This design was run with modified .lib files in place of the original ASAP7 PDK's. Gate delays, capacitances and power were changed (see the excerpt below), so these are not the results of the original ASAP7. The PDK's .lef, .gds and wire RC files are unchanged.

## config.mk

```make
export PLATFORM = asap7
export DESIGN_NAME = if_id_buf
export DESIGN_NICKNAME = d
export VERILOG_FILES = /design/src/rtl/if_id_buf.sv
export SDC_FILE = /design/constraint.sdc
export NUM_CORES = 1
export LEC_CHECK = 0
export BC_NLDM_LIB_FILES = /design/modified/asap7sc7p5t_AO_RVT_FF_nldm_211120.lib /design/modified/asap7sc7p5t_INVBUF_RVT_FF_nldm_220122.lib /design/modified/asap7sc7p5t_OA_RVT_FF_nldm_211120.lib /design/modified/asap7sc7p5t_SIMPLE_RVT_FF_nldm_211120.lib /design/modified/asap7sc7p5t_SEQ_RVT_FF_nldm_220123.lib
export BUFFER_PORTS_ARGS = -buffer_cell BUFx2_ASAP7_75t_R
export CAP_MARGIN = 20
export CORE_MARGIN = 1
export CORE_UTILIZATION = 35
export CORNER = BC
export DETAILED_ROUTE_END_ITERATION = 6
export SYNTH_ARGS = -nofsm -noshare
export SYNTH_HDL_FRONTEND = slang
export SYNTH_SLANG_ARGS = --single-unit
```

## constraint.sdc

```tcl
# times in ps, capacitances in fF
create_clock -name clk -period 288 [get_ports clk]
set_input_delay 72 -clock clk [delete_from_list [all_inputs] [get_ports clk]]
set_output_delay 72 -clock clk [all_outputs]
set_load 5 [all_outputs]
```

## src/rtl/if_id_buf.sv

```systemverilog
// IF/ID instruction buffer: a DEPTH-entry circular FIFO of {instr, pc2} between fetch and decode.
// Optional stall statistic counter enabled by defining IFID_STATS_EN.
module if_id_buf #(
    parameter int unsigned DEPTH     = 2,
    parameter logic [15:0] NOP_INSTR = 16'h0800
) (
    input  logic                     clk,
    input  logic                     rst,
    input  logic [15:0]              instr_in,
    input  logic [15:0]              pc2_in,
    input  logic                     fetch_valid,
    input  logic                     flush,
    input  logic                     dec_ready,
    output logic                     pcWrite,
    output logic [15:0]              instr_out,
    output logic [15:0]              pc2_out,
    output logic                     valid_out,
    output logic                     halt_seen,
    output logic [$clog2(DEPTH):0]   count,
    output logic [15:0]              stall_cnt
);

    localparam int unsigned PW = $clog2(DEPTH);
    localparam int unsigned CW = PW + 1;
    localparam logic [CW-1:0] Full = CW'(DEPTH);

    logic [PW-1:0] wptr_q, wptr_d;
    logic [PW-1:0] rptr_q, rptr_d;
    logic [CW-1:0] count_q, count_d;
    logic          halt_q, halt_d;
    logic          push, pop;

    logic [15:0] instr_mem [DEPTH];
    logic [15:0] pc2_mem [DEPTH];

    assign valid_out = (count_q != '0);
    assign instr_out = valid_out ? instr_mem[rptr_q] : NOP_INSTR;
    assign pc2_out   = valid_out ? pc2_mem[rptr_q] : 16'h0000;
    assign pcWrite   = push;
    assign halt_seen = halt_q;
    assign count     = count_q;

    always_comb begin
        pop     = valid_out & dec_ready & ~flush;
        // A full buffer may still accept when the head leaves in the same cycle.
        push    = fetch_valid & ~halt_q & ~flush & ((count_q < Full) | pop);
        wptr_d  = wptr_q;
        rptr_d  = rptr_q;
        count_d = count_q;
        halt_d  = halt_q;
        if (flush) begin
            wptr_d  = '0;
            rptr_d  = '0;
            count_d = '0;
            halt_d  = 1'b0;
        end else begin
            if (push) begin
                wptr_d = wptr_q + PW'(1);
                if (instr_in[15:11] == 5'b00000) begin
                    halt_d = 1'b1;
                end
            end
            if (pop) begin
                rptr_d = rptr_q + PW'(1);
            end
            if (push && !pop) begin
                count_d = count_q + CW'(1);
            end else if (pop && !push) begin
                count_d = count_q - CW'(1);
            end
        end
    end

    always_ff @(posedge clk or negedge rst) begin
        if (!rst) begin
            wptr_q  <= '0;
            rptr_q  <= '0;
            count_q <= '0;
            halt_q  <= 1'b0;
        end else begin
            wptr_q  <= wptr_d;
            rptr_q  <= rptr_d;
            count_q <= count_d;
            halt_q  <= halt_d;
        end
    end

    always_ff @(posedge clk) begin
        if (push) begin
            instr_mem[wptr_q] <= instr_in;
            pc2_mem[wptr_q]   <= pc2_in;
        end
    end

`ifdef IFID_STATS_EN
    logic [15:0] stall_q, stall_d;

    // Counts cycles where fetch had a live instruction that the buffer refused.
    always_comb begin
        stall_d = stall_q;
        if (fetch_valid && !halt_q && !flush && !push && (stall_q != 16'hFFFF)) begin
            stall_d = stall_q + 16'd1;
        end
    end

    always_ff @(posedge clk or negedge rst) begin
        if (!rst) begin
            stall_q <= '0;
        end else begin
            stall_q <= stall_d;
        end
    end

    assign stall_cnt = stall_q;
`else
    assign stall_cnt = 16'h0000;
`endif

endmodule

```

## asap7_excerpts/config.mk

```make
# From asap7/config.mk (excerpt)
# The design's config.mk overrides what is set with ?=.
export DONT_USE_CELLS          = *x1p*_ASAP7* *xp*_ASAP7*
export DONT_USE_CELLS          += SDF* ICG*
export IO_PLACER_H             ?= M4
export IO_PLACER_V             ?= M5
export MIN_ROUTING_LAYER       ?= M2
export MIN_CLK_ROUTING_LAYER   ?= M4
export MAX_ROUTING_LAYER       ?= M7
```

## asap7_excerpts/tech.lef

```lef
# From asap7/lef/asap7_tech_1x_201209.lef (excerpt)
LAYER M1
  TYPE ROUTING ;
  DIRECTION VERTICAL ;
  PITCH 0.036 ;
  WIDTH 0.018 ;
END M1
LAYER M2
  TYPE ROUTING ;
  DIRECTION HORIZONTAL ;
  WIDTH 0.018 ;
  PITCH 0.045 0.036 ;
END M2
LAYER M3
  TYPE ROUTING ;
  DIRECTION VERTICAL ;
  PITCH 0.036 ;
  WIDTH 0.018 ;
END M3
LAYER M4
  TYPE ROUTING ;
  DIRECTION HORIZONTAL ;
  PITCH 0.048 ;
  WIDTH 0.024 ;
END M4
LAYER M5
  TYPE ROUTING ;
  DIRECTION VERTICAL ;
  PITCH 0.048 ;
  WIDTH 0.024 ;
END M5
LAYER M6
  TYPE ROUTING ;
  DIRECTION HORIZONTAL ;
  PITCH 0.064 ;
  WIDTH 0.032 ;
END M6
LAYER M7
  TYPE ROUTING ;
  DIRECTION VERTICAL ;
  PITCH 0.064 ;
  WIDTH 0.032 ;
  TYPE ROUTING ;
  DIRECTION VERTICAL ;
END M7
# From asap7/lef/asap7sc7p5t_28_R_1x_220121a.lef (excerpt)
SITE asap7sc7p5t
  CLASS CORE ;
  SIZE 0.054 BY 0.270 ;
END asap7sc7p5t
```

## asap7_excerpts/setRC.tcl

```tcl
# From asap7/setRC.tcl (excerpt)
# Resistance in kohm and capacitance in fF, per um of wire. Final timing uses extracted values instead.
set_layer_rc -layer M2 -resistance 4.62311E-02 -capacitance 1.84542E-01
set_layer_rc -layer M3 -resistance 3.63251E-02 -capacitance 1.53955E-01
set_layer_rc -layer M4 -resistance 2.03083E-02 -capacitance 1.89434E-01
set_layer_rc -layer M5 -resistance 1.93005E-02 -capacitance 1.71593E-01
set_layer_rc -layer M6 -resistance 1.18619E-02 -capacitance 1.76146E-01
set_layer_rc -layer M7 -resistance 1.25311E-02 -capacitance 1.47030E-01
set_wire_rc -signal -resistance 3.23151E-02 -capacitance 1.73323E-01
set_wire_rc -clock -resistance 5.13971E-02 -capacitance 1.44549E-01
```

## asap7_excerpts/modified/cells.lib

```liberty
/* modified .lib (not the original values) */
/* Excerpt of the modified library that the flow read. Cells: for some kinds of gate, the type with
   the most total area after synthesis of run 1. Some cells of the worst setup path after synthesis
   of run 1 are included. Some of that path's arcs have their delay table, with only the index
   points near the path's slews and loads. The other tables are samples, cut to their first index
   points. Units and nominal conditions, the same in each file, are given once. Other cells,
   attributes and tables are omitted. */
/* /design/modified/asap7sc7p5t_AO_RVT_FF_nldm_211120.lib (modified) */
library (asap7sc7p5t_AO_RVT_FF_nldm_211120) {
  delay_model : table_lookup;
  capacitive_load_unit (1,ff);
  leakage_power_unit : "1pW";
  time_unit : "1ps";
  voltage_unit : "1V";
  nom_voltage : 0.77;
  lu_table_template (delay_template_7x7_x1) {
    variable_1 : input_net_transition;
    variable_2 : total_output_net_capacitance;
  }
  cell (AO21x1_ASAP7_75t_R) {
    area : 0.08748;
    leakage_power () {
      value : 127.123;
    }
    pin (Y) {
      direction : output;
      function : "(A1 * A2) + (B)";
      max_capacitance : 46.08;
      timing () {
        related_pin : "A1";
        timing_sense : positive_unate;
        timing_type : combinational;
        cell_rise (delay_template_7x7_x1) {
          index_1 ("5, 10");
          index_2 ("0.72, 1.44");
          values ( \
            "16.6124, 19.6771", \
            "17.7953, 20.8649" \
          );
        }
      }
    }
    pin (A1) {
      direction : input;
      capacitance : 0.415405;
    }
    pin (A2) {
      direction : input;
      capacitance : 0.424896;
    }
    pin (B) {
      direction : input;
      capacitance : 0.42509;
    }
  }
}
/* /design/modified/asap7sc7p5t_INVBUF_RVT_FF_nldm_220122.lib (modified) */
library (asap7sc7p5t_INVBUF_RVT_FF_nldm_211120) {
  lu_table_template (delay_template_7x7_x1) {
    variable_1 : input_net_transition;
    variable_2 : total_output_net_capacitance;
  }
  power_lut_template (power_template_7x7_x1) {
    variable_1 : input_transition_time;
    variable_2 : total_output_net_capacitance;
  }
  cell (BUFx2_ASAP7_75t_R) {
    area : 0.0729;
    leakage_power () {
      value : 153.082;
    }
    pin (Y) {
      direction : output;
      function : "A";
      max_capacitance : 92.16;
      internal_power () {
        related_pin : "A";
        rise_power (power_template_7x7_x1) {
          index_1 ("5, 10");
          index_2 ("1.44, 2.88");
          values ( \
            "0.193764, 0.202607", \
            "0.187964, 0.195664" \
          );
        }
      }
    }
    pin (A) {
      direction : input;
      capacitance : 0.444322;
    }
  }
  cell (BUFx3_ASAP7_75t_R) {
    area : 0.08748;
    pin (Y) {
      direction : output;
      function : "A";
      max_capacitance : 92.16;
      timing () {
        related_pin : "A";
        timing_sense : positive_unate;
        timing_type : combinational;
        cell_fall (delay_template_7x7_x1) {
          index_1 ("5, 10, 20");
          index_2 ("2.88, 5.76");
          values ( \
            "17.0943, 20.4626", \
            "19.097, 22.4569", \
            "22.9168, 26.283" \
          );
        }
      }
    }
    pin (A) {
      direction : input;
      capacitance : 0.534005;
    }
  }
  cell (BUFx6f_ASAP7_75t_R) {
    area : 0.1458;
    pin (Y) {
      direction : output;
      function : "A";
      max_capacitance : 184.32;
      timing () {
        related_pin : "A";
        timing_sense : positive_unate;
        timing_type : combinational;
        cell_fall (delay_template_7x7_x1) {
          index_1 ("5, 10");
          index_2 ("5.76, 11.52");
          values ( \
            "16.4833, 19.8818", \
            "18.5803, 22.0038" \
          );
        }
      }
    }
    pin (A) {
      direction : input;
      capacitance : 1.02653;
    }
  }
  cell (INVx1_ASAP7_75t_R) {
    area : 0.04374;
    leakage_power () {
      value : 69.1463;
    }
    pin (Y) {
      direction : output;
      function : "!A";
      max_capacitance : 46.08;
      timing () {
        related_pin : "A";
        timing_sense : negative_unate;
        timing_type : combinational;
        cell_fall (delay_template_7x7_x1) {
          index_1 ("10, 20, 40");
          index_2 ("2.88, 5.76");
          values ( \
            "13.1889, 20.8505", \
            "16.6563, 24.6491", \
            "21.6854, 31.6099" \
          );
        }
      }
    }
    pin (A) {
      direction : input;
      capacitance : 0.560647;
    }
  }
}
/* /design/modified/asap7sc7p5t_OA_RVT_FF_nldm_211120.lib (modified) */
library (asap7sc7p5t_OA_RVT_FF_nldm_211120) {
  lu_table_template (delay_template_7x7_x1) {
    variable_1 : input_net_transition;
    variable_2 : total_output_net_capacitance;
  }
  power_lut_template (power_template_7x7_x1) {
    variable_1 : input_transition_time;
    variable_2 : total_output_net_capacitance;
  }
  cell (OA211x2_ASAP7_75t_R) {
    area : 0.11664;
    leakage_power () {
      value : 207.654;
    }
    pin (Y) {
      direction : output;
      function : "(A1 * B * C) + (A2 * B * C)";
      max_capacitance : 92.16;
      timing () {
        related_pin : "A2";
        timing_sense : positive_unate;
        timing_type : combinational;
        cell_fall (delay_template_7x7_x1) {
          index_1 ("5, 10, 20");
          index_2 ("1.44, 2.88");
          values ( \
            "21.594, 24.3073", \
            "22.8508, 25.5533", \
            "25.8182, 28.521" \
          );
        }
      }
      internal_power () {
        related_pin : "C";
        when : "(!A1 * A2 * B)";
        rise_power (power_template_7x7_x1) {
          index_1 ("5, 10, 20");
          index_2 ("1.44, 2.88");
          values ( \
            "0.166891, 0.171254", \
            "0.165343, 0.169559", \
            "0.163422, 0.166983" \
          );
        }
      }
    }
    pin (A1) {
      direction : input;
      capacitance : 0.487049;
    }
    pin (A2) {
      direction : input;
      capacitance : 0.513377;
    }
    pin (B) {
      direction : input;
      capacitance : 0.393315;
    }
    pin (C) {
      direction : input;
      capacitance : 0.402535;
    }
  }
}
/* /design/modified/asap7sc7p5t_SIMPLE_RVT_FF_nldm_211120.lib (modified) */
library (asap7sc7p5t_SIMPLE_RVT_FF_nldm_250407) {
  lu_table_template (delay_template_7x7) {
    variable_1 : input_net_transition;
    variable_2 : total_output_net_capacitance;
  }
  cell (AND4x1_ASAP7_75t_R) {
    area : 0.10206;
    cell_leakage_power : 85.7971;
    leakage_power () {
      value : 85.7971;
    }
    pin (Y) {
      direction : output;
      function : "(A * B * C * D)";
      max_capacitance : 46.08;
      timing () {
        related_pin : "A";
        timing_sense : positive_unate;
        timing_type : combinational;
        cell_rise (delay_template_7x7) {
          index_1 ("5, 10");
          index_2 ("0.72, 1.44");
          values ( \
            "17.3212, 19.9468", \
            "18.3746, 20.9991" \
          );
        }
      }
    }
    pin (A) {
      direction : input;
      capacitance : 0.499768;
    }
    pin (B) {
      direction : input;
      capacitance : 0.466533;
    }
    pin (C) {
      direction : input;
      capacitance : 0.465204;
    }
    pin (D) {
      direction : input;
      capacitance : 0.478843;
    }
  }
  cell (NAND2x1_ASAP7_75t_R) {
    area : 0.08748;
    cell_leakage_power : 155.539;
    leakage_power () {
      value : 155.539;
    }
    pin (Y) {
      direction : output;
      function : "(!A) + (!B)";
      max_capacitance : 46.08;
      timing () {
        related_pin : "B";
        timing_sense : negative_unate;
        timing_type : combinational;
        cell_rise (delay_template_7x7) {
          index_1 ("10, 20");
          index_2 ("1.44, 2.88");
          values ( \
            "12.9905, 18.1962", \
            "16.8204, 22.6169" \
          );
        }
      }
    }
    pin (A) {
      direction : input;
      capacitance : 0.798445;
    }
    pin (B) {
      direction : input;
      capacitance : 0.799607;
    }
  }
  cell (NOR2x2_ASAP7_75t_R) {
    area : 0.1458;
    cell_leakage_power : 163.312;
    leakage_power () {
      value : 163.312;
    }
    pin (Y) {
      direction : output;
      function : "(!A * !B)";
      max_capacitance : 92.16;
      timing () {
        related_pin : "A";
        timing_sense : negative_unate;
        timing_type : combinational;
        cell_rise (delay_template_7x7) {
          index_1 ("5, 10, 20");
          index_2 ("1.44, 2.88, 5.76");
          values ( \
            "7.85415, 10.0716, 14.4013", \
            "9.23622, 11.5308, 15.8869", \
            "11.0209, 13.7656, 18.6" \
          );
        }
      }
    }
    pin (A) {
      direction : input;
      capacitance : 1.7499;
    }
    pin (B) {
      direction : input;
      capacitance : 1.84806;
    }
  }
  cell (OR5x1_ASAP7_75t_R) {
    area : 0.11664;
    cell_leakage_power : 132.499;
    leakage_power () {
      value : 132.499;
    }
    pin (Y) {
      direction : output;
      function : "(A) + (B) + (C) + (D) + (E)";
      max_capacitance : 46.08;
      timing () {
        related_pin : "A";
        timing_sense : positive_unate;
        timing_type : combinational;
        cell_rise (delay_template_7x7) {
          index_1 ("5, 10");
          index_2 ("0.72, 1.44, 2.88");
          values ( \
            "13.7892, 16.2529, 20.7237", \
            "15.5365, 17.9999, 22.4814" \
          );
        }
      }
    }
    pin (A) {
      direction : input;
      capacitance : 0.5333;
    }
    pin (B) {
      direction : input;
      capacitance : 0.491129;
    }
    pin (C) {
      direction : input;
      capacitance : 0.489246;
    }
    pin (D) {
      direction : input;
      capacitance : 0.489627;
    }
    pin (E) {
      direction : input;
      capacitance : 0.52795;
    }
  }
  cell (TIEHIx1_ASAP7_75t_R) {
    area : 0.04374;
    cell_leakage_power : 1.38375;
    leakage_power () {
      value : 1.38375;
    }
    pin (H) {
      direction : output;
      function : "1";
    }
  }
}
/* /design/modified/asap7sc7p5t_SEQ_RVT_FF_nldm_220123.lib (modified) */
library (asap7sc7p5t_SEQ_RVT_FF_nldm_220123) {
  lu_table_template (delay_template_7x7) {
    variable_1 : input_net_transition;
    variable_2 : total_output_net_capacitance;
  }
  power_lut_template (passive_power_template_7x1) {
    variable_1 : input_transition_time;
  }
  cell (DFFHQNx1_ASAP7_75t_R) {
    area : 0.2916;
    leakage_power () {
      value : 173.303;
    }
    pin (QN) {
      direction : output;
      function : "IQN";
      max_capacitance : 46.08;
      timing () {
        related_pin : "CLK";
        timing_sense : non_unate;
        timing_type : rising_edge;
        cell_rise (delay_template_7x7) {
          index_1 ("5, 10, 20");
          index_2 ("0.72, 1.44, 2.88");
          values ( \
            "30.717, 33.7484, 38.7049", \
            "32.1483, 35.1436, 40.1057", \
            "34.4814, 37.5147, 42.4703" \
          );
        }
      }
    }
    pin (CLK) {
      direction : input;
      capacitance : 0.50113;
      internal_power () {
        when : "(!D * !QN)";
        fall_power (passive_power_template_7x1) {
          index_1 ("5, 10");
          values ( \
            "0.46716, 0.463389" \
          );
        }
      }
    }
    pin (D) {
      direction : input;
      capacitance : 0.596496;
    }
    ff (IQN,IQNN) {
      clocked_on : "CLK";
      next_state : "!D";
    }
  }
}
```

Results with the modified .lib:
# Word-level counts from Yosys, hierarchy flattened
# Memories as Yosys holds them, arrays and structs flattened.
# Index checks and enable logic that the tools add are counted.
classes:
  add_sub_neg: 4
  n_lt_le_gt_ge: 1
  mux: 14
  bitwise_logic: 8
  reduce_logical: 11
ops:
  columns: ["op", "count"]
  rows:
  - ["2-to-1 mux 16 bit", 2]
  - ["2-to-1 mux 1 bit", 9]
  - ["nonzero test 2 bit", 4]
  - ["2-to-1 mux 2 bit", 3]
  - ["bitwise AND 1 bit", 5]
  - ["logical NOT 5 bit", 1]
  - ["nonzero test 3 bit", 1]
  - ["adder 1 bit (second input constant)", 2]
  - ["adder 2 x 1 -> 2 bit (second input constant)", 1]
  - ["logical AND 1 bit", 2]
  - ["logical NOT 1 bit", 2]
  - ["less-than comparator 2 bit (second input constant)", 1]
  - ["NOT 1 bit", 2]
  - ["AND reduction 2 bit", 1]
  - ["subtractor 2 x 1 -> 2 bit (second input constant)", 1]
  - ["bitwise OR 1 bit", 1]
word_totals:
  ff_bits: 5
  mem_bits_rw: 64
  in_bits: 37
  out_inout_bits: 53
  elab_cells: 44
  n_memories: 2
memory_table:
  columns: ["memory", "depth", "word_bits", "rd", "rd_ports_with_merged_regs", "wr", "line_no", "rtl"]
  rows:
  - ["instr_mem", 2, 16, 1, 0, 1, "33", "logic [15:0] instr_mem [DEPTH];"]
  - ["pc2_mem", 2, 16, 1, 0, 1, "34", "logic [15:0] pc2_mem [DEPTH];"]

# Logic depth before layout (Yosys ltp)
# Gate-level depths: netlist of run 1.
depth:
  word_depth: 10
  mapped_depth: 7
  ltp_nobuf: 3

# Least setup slack after synthesis of run 1
# OpenSTA, ideal clock, no wires.
synth_timing:
  path_kind: "input -> output"
  startpoint: "input port dec_ready"
  endpoint: "output port pcWrite"
  t_arrival_ps: 188.4
  required_time_ps: 216.0
  path_slack_ps: 27.6
  cell_stages: 6
  path_buffers: 3
  cell_sequence: "BUFx6f > OA211x2 > BUFx3 > BUFx3 > NAND2x1 > INVx1"
synth_between:
  elab_chain_len: 4
synth_rtl:
  columns: ["element", "line_no", "rtl"]
  rows:
  - ["start: declaration", "13", "input logic dec_ready,"]
  - ["bitwise AND 1 bit (2 in series)", "44", "pop = valid_out & dec_ready & ~flush;"]
  - ["bitwise OR 1 bit", "46", "push = fetch_valid & ~halt_q & ~flush & ((count_q < Full) | pop);"]
  - ["bitwise AND 1 bit", "46", null]
  - ["end: declaration", "14", "output logic pcWrite,"]
# Every way passes these cells.

# Final worst setup path of run 1
layout_timing:
  startpoint: "register rptr_q"
  endpoint: "output port instr_out[15]"
layout_between:
  elab_chain_len: 2
layout_rtl:
  columns: ["element", "line_no", "rtl"]
  rows:
  - ["start: declaration", "28", "logic [PW-1:0] rptr_q, rptr_d;"]
  - ["start signal: assignment", "82", "rptr_q <= rptr_d;"]
  - ["memory read (2 x 16 bit)", null, null]
  - ["2-to-1 mux 16 bit", "37", "assign instr_out = valid_out ? instr_mem[rptr_q] : NOP_INSTR;"]
  - ["end: declaration", "15", "output logic [15:0] instr_out,"]
# Every way passes these cells.

# Cells and area after synthesis of run 1, for the excerpt's cell types
synth_cells_by_type:
  columns: ["cell", "count", "area_um2"]
  rows:
  - ["DFFHQNx1", 64, 18.662]
  - ["BUFx2", 54, 3.937]
  - ["OA211x2", 33, 3.849]
  - ["OR5x1", 33, 3.849]
  - ["AND4x1", 32, 3.266]
  - ["NAND2x1", 36, 3.149]
  - ["INVx1", 70, 3.062]
  - ["AO21x1", 34, 2.974]
  - ["BUFx3", 33, 2.887]
  - ["BUFx6f", 5, 0.729]
  - ["NOR2x2", 1, 0.146]
  - ["TIEHIx1", 1, 0.044]
  - ["other types (13)", 53, 6.882]
  - ["total", 449, 53.436]

# Slew, load and delay along the worst setup path after synthesis of run 1
# OpenSTA, ideal clock, no wires.
synth_launch:
  path_kind: "input -> output"
  input_arrival_ps: 72.0
synth_arcs:
  columns: ["cell", "pins", "edges", "in_slew_ps", "output_load_fF", "arc_delay_ps"]
  rows:
  - ["BUFx6f", "A to Y", "fall to fall", 0.0, 5.95, 14.5]
  - ["OA211x2", "A2 to Y", "fall to fall", 10.4, 0.53, 21.3]
  - ["BUFx3", "A to Y", "fall to fall", 8.8, 3.96, 19.9]
  - ["BUFx3", "A to Y", "fall to fall", 12.3, 4.98, 22.4]
  - ["NAND2x1", "B to Y", "fall to rise", 14.4, 1.55, 15.1]
  - ["INVx1", "A to Y", "rise to fall", 22.2, 5.00, 23.2]
synth_capture:
  t_arrival_ps: 188.4
  required_time_ps: 216.0
  path_slack_ps: 27.6

Results with the modified .lib:
==> flow_metrics.env, run 1 <==
export IMPL_fp_dieH_um=14.4
export IMPL_timing_fmax_ghz=3.56
export IMPL_overflow=0
export IMPL_rows=45
export IMPL_r2r_end="pc2_mem[1][4]"
export IMPL_die_w_um=14.4
export IMPL_num_antenna_cells=0
export IMPL_seqCellArea_um2=20.6
export IMPL_worstMarginPinSlew_ps=82.8
export IMPL_ff2ff_setup_slack_ps=72
export IMPL_reg2reg_depth=6
export IMPL_max_cap_viol_count=0
export IMPL_leakagePower_uw=0.0522
export IMPL_clock_sinks=69
export IMPL_path_clk_slew_ps=21
export IMPL_multi_input_area_um2=22.2
export IMPL_clk_path_buf_depth=2
export IMPL_path_class="reg2out"
export IMPL_p_seq_share_pct=40.6
export IMPL_cts_made_buffers=9
export IMPL_root_buffer="BUFx4"
export IMPL_setup_viol=0
export IMPL_tritoncts="built"
export IMPL_powerDensity_nw_per_um2=15100
export IMPL_yosysUniqueCellTypes=25
export IMPL_yosys_area_top_type="DFFHQNx1"
export IMPL_period_share_pct=97.6
export IMPL_drive_gt1_share_pct=36.5
export IMPL_grt_pass1_wl_um=1850
export IMPL_vias=4003
export IMPL_ys_warn_count=1
export IMPL_clkPwrFrac_pct=25.9
export IMPL_ir_drop_v=0.00316
export IMPL_crit_fanout=47
export IMPL_syn_cell_area_um2=53.4
export IMPL_postCtsHoldBufs=0
export IMPL_cp_start_kind="flip-flop"
export IMPL_cp_data_arrival_time_ps=209
export IMPL_final_nets=510
export IMPL_crit_start="rptr_q"
export IMPL_maxSlewViolCount=0
export IMPL_synthTopCellsByArea="DFFHQNx1 (35%), BUFx2 (7.4%), OA211x2 (7.2%)"
export IMPL_fin_crit_ps=281
export IMPL_status="complete, no violations"
export IMPL_final_cell_area_um2=57.9
export IMPL_start_util_pct=35.7
export IMPL_clock_latency_ps=56
export IMPL_fillers=761
export IMPL_port_buffer_count=73
export IMPL_synth_seq_cells=69
export IMPL_grt_use_total_pct=7.00
export IMPL_required_ps=216
export IMPL_grt_pass1_vias=3641
export IMPL_postSynthCellCount=449
export IMPL_hold_viol=0
export IMPL_htreeDepth=3
export IMPL_synth_top_area_share_pct=34.9
export IMPL_dpl_cell_area_um2=55.8
export IMPL_whs_ps=12.2
export IMPL_gp_congestion=0.514
export IMPL_grt_setup_unrepaired="true"
export IMPL_slew_headroom_pct=74.1
export IMPL_die_area_um2=206
export IMPL_mostFrequentLayoutCells="BUFx2 (72), INVx1 (70), DFFHQNx1 (64)"
export IMPL_syn_to_final_growth_pct=8.38
export IMPL_min_path_type="in2async"
export IMPL_internal_power_uw=547
export IMPL_yosysSeqAreaShare_pct=38.5
export IMPL_p_sw_uw=326
export IMPL_postLayoutCoreUtil_pct=38.7
export IMPL_wirelength_um=1190
export IMPL_drtIter0Drc=112
export IMPL_viasPerCell=7.06
export IMPL_post_dp_hpwl_um=745
export IMPL_ant_nets=0
export IMPL_switching_share_pct=37.4
export IMPL_first_pass_iters=4
export IMPL_post_drt_wl_per_cell_um=2.10
export IMPL_timing_rr_start="count[1]"
export IMPL_final_common_cell="BUFx2"
export IMPL_design_core_area_um2=150
export IMPL_ioPinCount=90
export IMPL_post_route_drc_count=0
export IMPL_avgSynthCellArea_um2=0.119
export IMPL_pwr_share_comb_pct=33.5
export IMPL_end_kind="primary output"
export IMPL_fin_worst_skew_ps=3.02
export IMPL_grt_max_degree=49
cell families (layout without fill, tap and decap cells):
logic type	after synthesis	in the layout	synth area share (%)
and+or+nand+nor	108	108	20.5
AOI/OAI and AO/OA	108	108	21.0
buffers and inverters	162	171	19.9
other	2	21	0.164
DFF	69	69	38.5
area by class of cell:
cell class | instances | area share, %
sequential | 69 | 35.5
timing repair buffer | 86 | 11.9
multi-input combinational | 216 | 38.4
clock buffer | 11 | 2.29
inverter | 70 | 5.29
tie | 21 | 1.59
clock inverter | 4 | 0.529
tap | 90 | 4.53
cells in the mapped netlist:
cell,number
AOI22x1,1
BUFx2,54
AO21x1,34
TIELOx1,1
OAI22x1,1
BUFx3,33
OR5x1,33
DFFASRHQNx1,5
AOI21x1,2
OA211x2,33
AND4x1,32
TIEHIx1,1
DFFHQNx1,64
OA21x2,35
AND3x1,2
OR4x2,1
NAND2x1,36
OAI21x1,1
NOR2x1,1
INVx1,70
NOR2x2,1
AND2x2,1
OR2x2,1
AOI211x1,1
BUFx6f,5
stage by stage:
step / std cells / power [uW] / setup slack (ps) / TNS [ps]
after global routing: 567 / 908 / -2.69 / -13.1
after floorplan: 468 / 643 / 27.6 / 0
final: 567 / 874 / 6.85 / 0
after global placement: 550 / 650 / 41.2 / 0
after detailed placement: 550 / 652 / 40.4 / 0
after CTS: 567 / 876 / 4.69 / 0
layer usage:
metal  track usage (%)  vias up  share of wire (%)  routed length, um
M7                   0        -                  0                  0
M6                   0        0                  0                  0
M5                2.00        0                3.4                 41
M4                2.47       50                9.9                118
M3                13.3      286                 47                555
M2                16.4     2144                 40                473
M1                   -     1523                  -                  -
worst max path at each step:
stage,slack [ps],cells after the start,end
floorplan,28,6,pcWrite
global placement,41,6,pc2_mem[1][3]
detailed placement,40,6,pc2_mem[1][2]
CTS,5,5,instr_out[11]
global route,-3,4,pc2_out[8]
finish,7,4,instr_out[15]
timing repair:
action / in CTS / in global routing
endpoints found under the setup margin: 32 / 28
pin swaps: 0 / 0
setup buffers: 2 / 0
gates cloned: 0 / 0
gates resized for setup: 1 / 8
critical path, stage by stage, from the launching register on:
cell	delay, ps
DFFASRHQNx1	47
BUFx12f	27
NAND2x1	21
OA211x2	21
BUFx2	24
power by group through the flow:
stage                     combinational (uW)  sequential, uW  clock, uW
after detailed placement                 288             364          0
final                                    293             355        226
after global routing                     310             359        240
after floorplan                          286             357          0
after global placement                   287             364          0
after CTS                                293             355        229
sequential cells by signal, indices dropped and copies added (netlist names):
| signal | flops |
|---|---|
| pc2_mem | 32 |
| wptr_q | 1 |
| count | 2 |
| halt_seen | 1 |
| instr_mem | 32 |
| rptr_q | 1 |
(Power assumes the default switching activity.)
==> inputs of run 2 (changes only) <==
ABC_AREA = 1   (was unset)
Results with the modified .lib:
==> flow_metrics.env, run 2 <==
export IMPL_post_dp_hpwl_um=610
export IMPL_fin_ws_ps=5.76
export IMPL_min_path_type="in2async"
export IMPL_root_buffer="BUFx4"
export IMPL_required_ps=216
export IMPL_num_antenna_cells=0
export IMPL_final_nets=482
export IMPL_postSynthCellCount=372
export IMPL_switching_share_pct=39.3
export IMPL_multi_input_area_um2=21.2
export IMPL_path_clk_slew_ps=21
export IMPL_fin_worst_skew_ps=3.34
export IMPL_clk_path_buf_depth=2
export IMPL_dpl_worst_slack_ps=42.0
export IMPL_synth_commonest_cells="NAND2x1 (69), OA21x2 (65), AO21x1 (64), DFFHQNx1 (64), INVx1 (37)"
export IMPL_dpl_cell_area_um2=53.0
export IMPL_first_pass_iters=3
export IMPL_tritoncts="built"
export IMPL_grt_setup_unrepaired="true"
export IMPL_status="complete, no violations"
export IMPL_fin_crit_ps=282
export IMPL_mostFrequentLayoutCells="NAND2x1 (69), OA21x2 (65), AO21x1 (64), DFFHQNx1 (64), BUFx2 (44)"
export IMPL_synthTopCellsByArea="DFFHQNx1 (40%), OA21x2 (14%), NAND2x1 (13%)"
export IMPL_yosysSeqAreaShare_pct=43.9
export IMPL_seqCellArea_um2=20.6
export IMPL_clkPwrFrac_pct=17.5
export IMPL_powerDensity_nw_per_um2=25700
export IMPL_htreeDepth=3
export IMPL_synth_seq_cells=69
export IMPL_pwr_share_comb_pct=52.4
export IMPL_syn_cell_area_um2=46.9
export IMPL_p_seq_share_pct=30.1
export IMPL_crit_fanout=33
export IMPL_design_core_area_um2=130
export IMPL_fillers=711
export IMPL_fp_dieH_um=13.6
export IMPL_slew_headroom_pct=79.0
export IMPL_cp_data_arrival_time_ps=210
export IMPL_clock_latency_ps=56
export IMPL_synthArstFlopShare_pct=7.25
export IMPL_ys_warn_count=1
export IMPL_end_kind="primary output"
export IMPL_rows=42
export IMPL_timing_fmax_ghz=3.54
export IMPL_max_cap_viol_count=0
export IMPL_start_util_pct=35.9
export IMPL_worstMarginPinSlew_ps=67.3
export IMPL_synth_top_area_share_pct=39.8
export IMPL_post_layout_total_power_uw=1450
export IMPL_die_area_um2=184
export IMPL_viasPerCell=6.05
export IMPL_period_share_pct=98.0
export IMPL_internal_power_uw=879
export IMPL_whs_ps=12.7
export IMPL_yosys_area_top_type="DFFHQNx1"
export IMPL_grt_pass1_vias=3148
export IMPL_p_sw_uw=569
export IMPL_overflow=0
export IMPL_ant_nets=0
export IMPL_drtIter0Drc=48
export IMPL_gp_congestion=0.513
export IMPL_ir_drop_v=0.00494
export IMPL_postCtsHoldBufs=0
export IMPL_post_drt_wl_per_cell_um=1.70
export IMPL_hold_viol=0
export IMPL_drive_gt1_share_pct=38.7
export IMPL_grt_use_total_pct=6.25
export IMPL_syn_to_final_growth_pct=20.4
export IMPL_drt_m2_wl_um=388
export IMPL_final_common_cell="NAND2x1"
export IMPL_cp_start_kind="flip-flop"
export IMPL_wl_m3_um=386
export IMPL_setup_viol=0
export IMPL_dpl_cell_count=515
export IMPL_leakagePower_uw=0.0535
export IMPL_yosysUniqueCellTypes=24
export IMPL_synth_most_common_cell="NAND2x1"
export IMPL_cts_made_buffers=9
export IMPL_path_class="reg2out"
export IMPL_wl_m4_um=82
export IMPL_maxSlewViolCount=0
export IMPL_post_route_drc_count=0
export IMPL_avgSynthCellArea_um2=0.126
export IMPL_vias=3233
export IMPL_port_buffer_count=73
export IMPL_synthFlopType="DFFHQNx1"
export IMPL_final_cells=534
export IMPL_wirelength_um=910
export IMPL_grt_pass1_wl_um=1450
export IMPL_final_cell_area_um2=56.4
export IMPL_grt_max_degree=40
export IMPL_clock_sinks=69
export IMPL_ioPinCount=90
export IMPL_die_w_um=13.6
-- run 2: cell count changes after synthesis, sizes merged, moves of 30 or more --
cell   previous run  this run
BUF              92        40
NAND2            36        71
OA211            33         0
OR5              33         0
AND4             32         0
INV              70        38
AO21             34        64
OA21             35        65
-- run 2: cell families after synthesis --
group                  Yosys count  synth area share [%]
AO/OA/AOI/OAI                  137                  28.1
XOR/XNOR                         1                 0.342
buffers and inverters           78                  10.8
flip-flops                      69                  43.9
other                            2                 0.187
AND/OR/NAND/NOR                 85                  16.7
-- run 2: area by class of cell --
class                           count  area share (%)
Multi-Input combinational cell    223            37.6
Timing Repair Buffer               83            13.5
Tap cell                           84            4.34
Clock buffer                       13            2.97
Inverter                           38            3.02
Tie cell                           21            1.63
Sequential cell                    69            36.4
Clock inverter                      3           0.439
-- run 2: timing repair --
action,4_1_cts,5_1_grt
gates cloned,1,0
gates resized for setup,6,41
endpoints found under the hold margin,0,0
endpoints found under the setup margin,31,31
pin swaps,0,1
setup buffers,2,0
-- run 2: metal layers --
metal	GRT usage (%)	up-vias	part of all wire (%)
M1	-	1309	-
M2	14.3	1693	43
M3	10.9	173	42
M4	3.19	58	9.0
M5	2.55	0	5.6
M6	0	0	0
M7	0	-	0
-- run 2: path summary, 6_finish.rpt --
path	startpoint	to	slack, ps	cells past startpoint
worst max-delay path	rptr_q	pc2_out[13]	6	5
worst min-delay path	rst	halt_seen	13	1
worst min register to register	pc2_mem[0][11]	pc2_mem[0][11]	42	2
max in group asynchronous	rst	rptr_q	263	1
worst max register to register	count[1]	pc2_mem[0][9]	83	8
min in group clk	instr_in[10]	instr_mem[1][10]	33	2
-- run 2: worst max-delay path, stage by stage, from the launching register on --
cell and delay [ps]:
DFFASRHQNx1 49, BUFx12f 28, AO21x1 25, AO21x1 22
INVx1 7, BUFx3 20
-- run 2: power groups by stage --
stage               sequential [uW]  combinational, uW  clock [uW]
global route                    444                797         270
CTS                             435                711         260
detailed placement              446                697           0
floorplan                       440                576           0
global placement                445                696           0
finish                          435                759         254
-- run 2: metrics by stage --
stage	TNS (ps)	util (%)
4_1_cts	0	42.4
6_report	0	43.3
5_1_grt	-16.7	43.3
2_1_floorplan	0	-
3_5_place_dp	0	40.6
3_3_place_gp	0	40.6
==> inputs of run 3 (changes only) <==
SETUP_SLACK_MARGIN = 15.0   (was unset)
Results with the modified .lib:
==> flow_metrics.env, run 3 (synthesized netlist as in run 2, its figures left out) <==
export IMPL_status="complete, no violations"
export IMPL_wirelength_um=923
export IMPL_cp_top_family="buffers and inverters"
export IMPL_first_pass_iters=4
export IMPL_cp_data_arrival_time_ps=208
export IMPL_period_share_pct=97.3
export IMPL_slew_headroom_pct=78.6
export IMPL_wl_m3_um=392
export IMPL_clock_sinks=69
export IMPL_rows=42
export IMPL_tritoncts="built"
export IMPL_slowest_stage="DFFASRHQNx1"
export IMPL_drtIter0Drc=63
export IMPL_ioPinCount=90
export IMPL_cp_start_kind="flip-flop"
export IMPL_end_kind="primary output"
export IMPL_fillers=697
export IMPL_timing_fmax_ghz=3.57
export IMPL_gp_congestion=0.513
export IMPL_hold_viol=0
export IMPL_grt_pass1_vias=3156
export IMPL_final_nets=487
export IMPL_cpPeakStageDelay_ps=49
export IMPL_worstMarginPinSlew_ps=68.4
export IMPL_grt_pass1_wl_um=1460
export IMPL_mostFrequentLayoutCells="NAND2x1 (69), OA21x2 (65), AO21x1 (64), DFFHQNx1 (64)"
export IMPL_final_common_cell="NAND2x1"
export IMPL_start_util_pct=35.9
export IMPL_post_dp_hpwl_um=610
export IMPL_drive_gt1_share_pct=39.3
export IMPL_powerDensity_nw_per_um2=26000
export IMPL_path_clk_slew_ps=21
export IMPL_fin_crit_ps=280
export IMPL_dpl_cell_count=515
export IMPL_grt_max_degree=40
export IMPL_port_buffer_count=73
export IMPL_maxSlewViolCount=0
export IMPL_leakagePower_uw=0.0570
export IMPL_die_area_um2=184
export IMPL_cp_cell_sequence="BUFx6f, AO21x1, AO21x1, INVx1, BUFx6f"
export IMPL_vias=3243
export IMPL_critPathBufInv=3
export IMPL_min_path_type="in2async"
export IMPL_root_buffer="BUFx4"
export IMPL_final_cell_area_um2=58.2
export IMPL_fin_worst_skew_ps=3.44
export IMPL_viasPerCell=6.02
export IMPL_post_drt_wl_per_cell_um=1.71
export IMPL_die_w_um=13.6
export IMPL_syn_to_final_growth_pct=24.3
export IMPL_final_cells=539
export IMPL_design_core_area_um2=130
export IMPL_fp_dieH_um=13.6
export IMPL_ant_nets=0
export IMPL_post_layout_total_power_uw=1510
export IMPL_required_ps=216
export IMPL_path_class="reg2out"
export IMPL_cts_made_buffers=9
export IMPL_post_route_drc_count=0
export IMPL_htreeDepth=3
export IMPL_grt_setup_unrepaired="true"
export IMPL_grt_use_total_pct=6.35
export IMPL_max_cap_viol_count=0
export IMPL_crit_fanout=17
export IMPL_overflow=0
export IMPL_ir_drop_v=0.00501
export IMPL_setup_viol=0
export IMPL_num_antenna_cells=0
export IMPL_wl_m4_um=95
export IMPL_clock_latency_ps=56
export IMPL_clk_path_buf_depth=2
export IMPL_dpl_cell_area_um2=53.0
export IMPL_drt_m2_wl_um=383
==> run 3: cell type report <==
class | instances | area [um2] | area share (%)
Clock buffer | 13 | 1.68 | 2.88
Timing Repair Buffer | 88 | 9.43 | 16.2
Tap cell | 84 | 2.45 | 4.21
Clock inverter | 3 | 0.248 | 0.426
Sequential cell | 69 | 20.6 | 35.3
Multi-Input combinational cell | 223 | 21.2 | 36.5
Tie cell | 21 | 0.919 | 1.58
Inverter | 38 | 1.71 | 2.93
==> run 3: path summary, 6_finish.rpt <==
kind,from,to,slack (ps),cells after the start
hold / removal,rst,halt_seen,13,1
max in group asynchronous,rst,rptr_q,262,1
setup reg to reg,count[1],pc2_mem[0][9],82,8
hold reg to reg,instr_mem[1][3],instr_mem[1][3],42,2
setup / recovery,rptr_q,instr_out[8],8,5
min in group clk,instr_in[10],instr_mem[1][10],33,2
==> run 3: worst register-to-register path: stages (launching register included) <==
cell and delay [ps]:
DFFASRHQNx1 41, BUFx3 22, NOR2x1 15, INVx2 13, AND2x4 16, NAND2x2 20
BUFx6f 35, NAND2x1 21, OA21x2 17
==> run 3: per-layer routing <==
metal	vias to the layer above	global-route usage, %	share of wire, %
M7	-	0	0
M5	0	2.55	5.4
M6	0	0	0
M2	1671	14.4	41
M1	1319	-	-
M4	58	3.19	10
M3	195	11.2	42
==> run 3: report_power, final <==
group | internal (uW) | total (uW) | switching (uW)
Combinational | 437 | 825 | 388
Clock | 129 | 254 | 126
Sequential | 368 | 436 | 67.4
Total | 934 | 1510 | 581
==> run 3: metrics by stage <==
step | util (%) | setup WS (ps) | hold WS [ps] | setup TNS (ps)
2_1_floorplan | - | 64.6 | 35.8 | 0
5_1_grt | 44.6 | -1.68 | 10.3 | -4.09
4_1_cts | 42.6 | 2.16 | 12.2 | 0
6_report | 44.6 | 7.76 | 12.6 | 0
3_3_place_gp | 40.6 | 43.8 | 37.8 | 0
3_5_place_dp | 40.6 | 42.0 | 38.7 | 0
==> run 3: what timing repair did <==
item	4_1_cts	5_1_grt
pin swaps	0	0
setup endpoints to repair	31	32
setup buffers	3	3
gates cloned	2	0
hold endpoints to repair	0	0
hold buffers	0	0
resized for setup	11	66
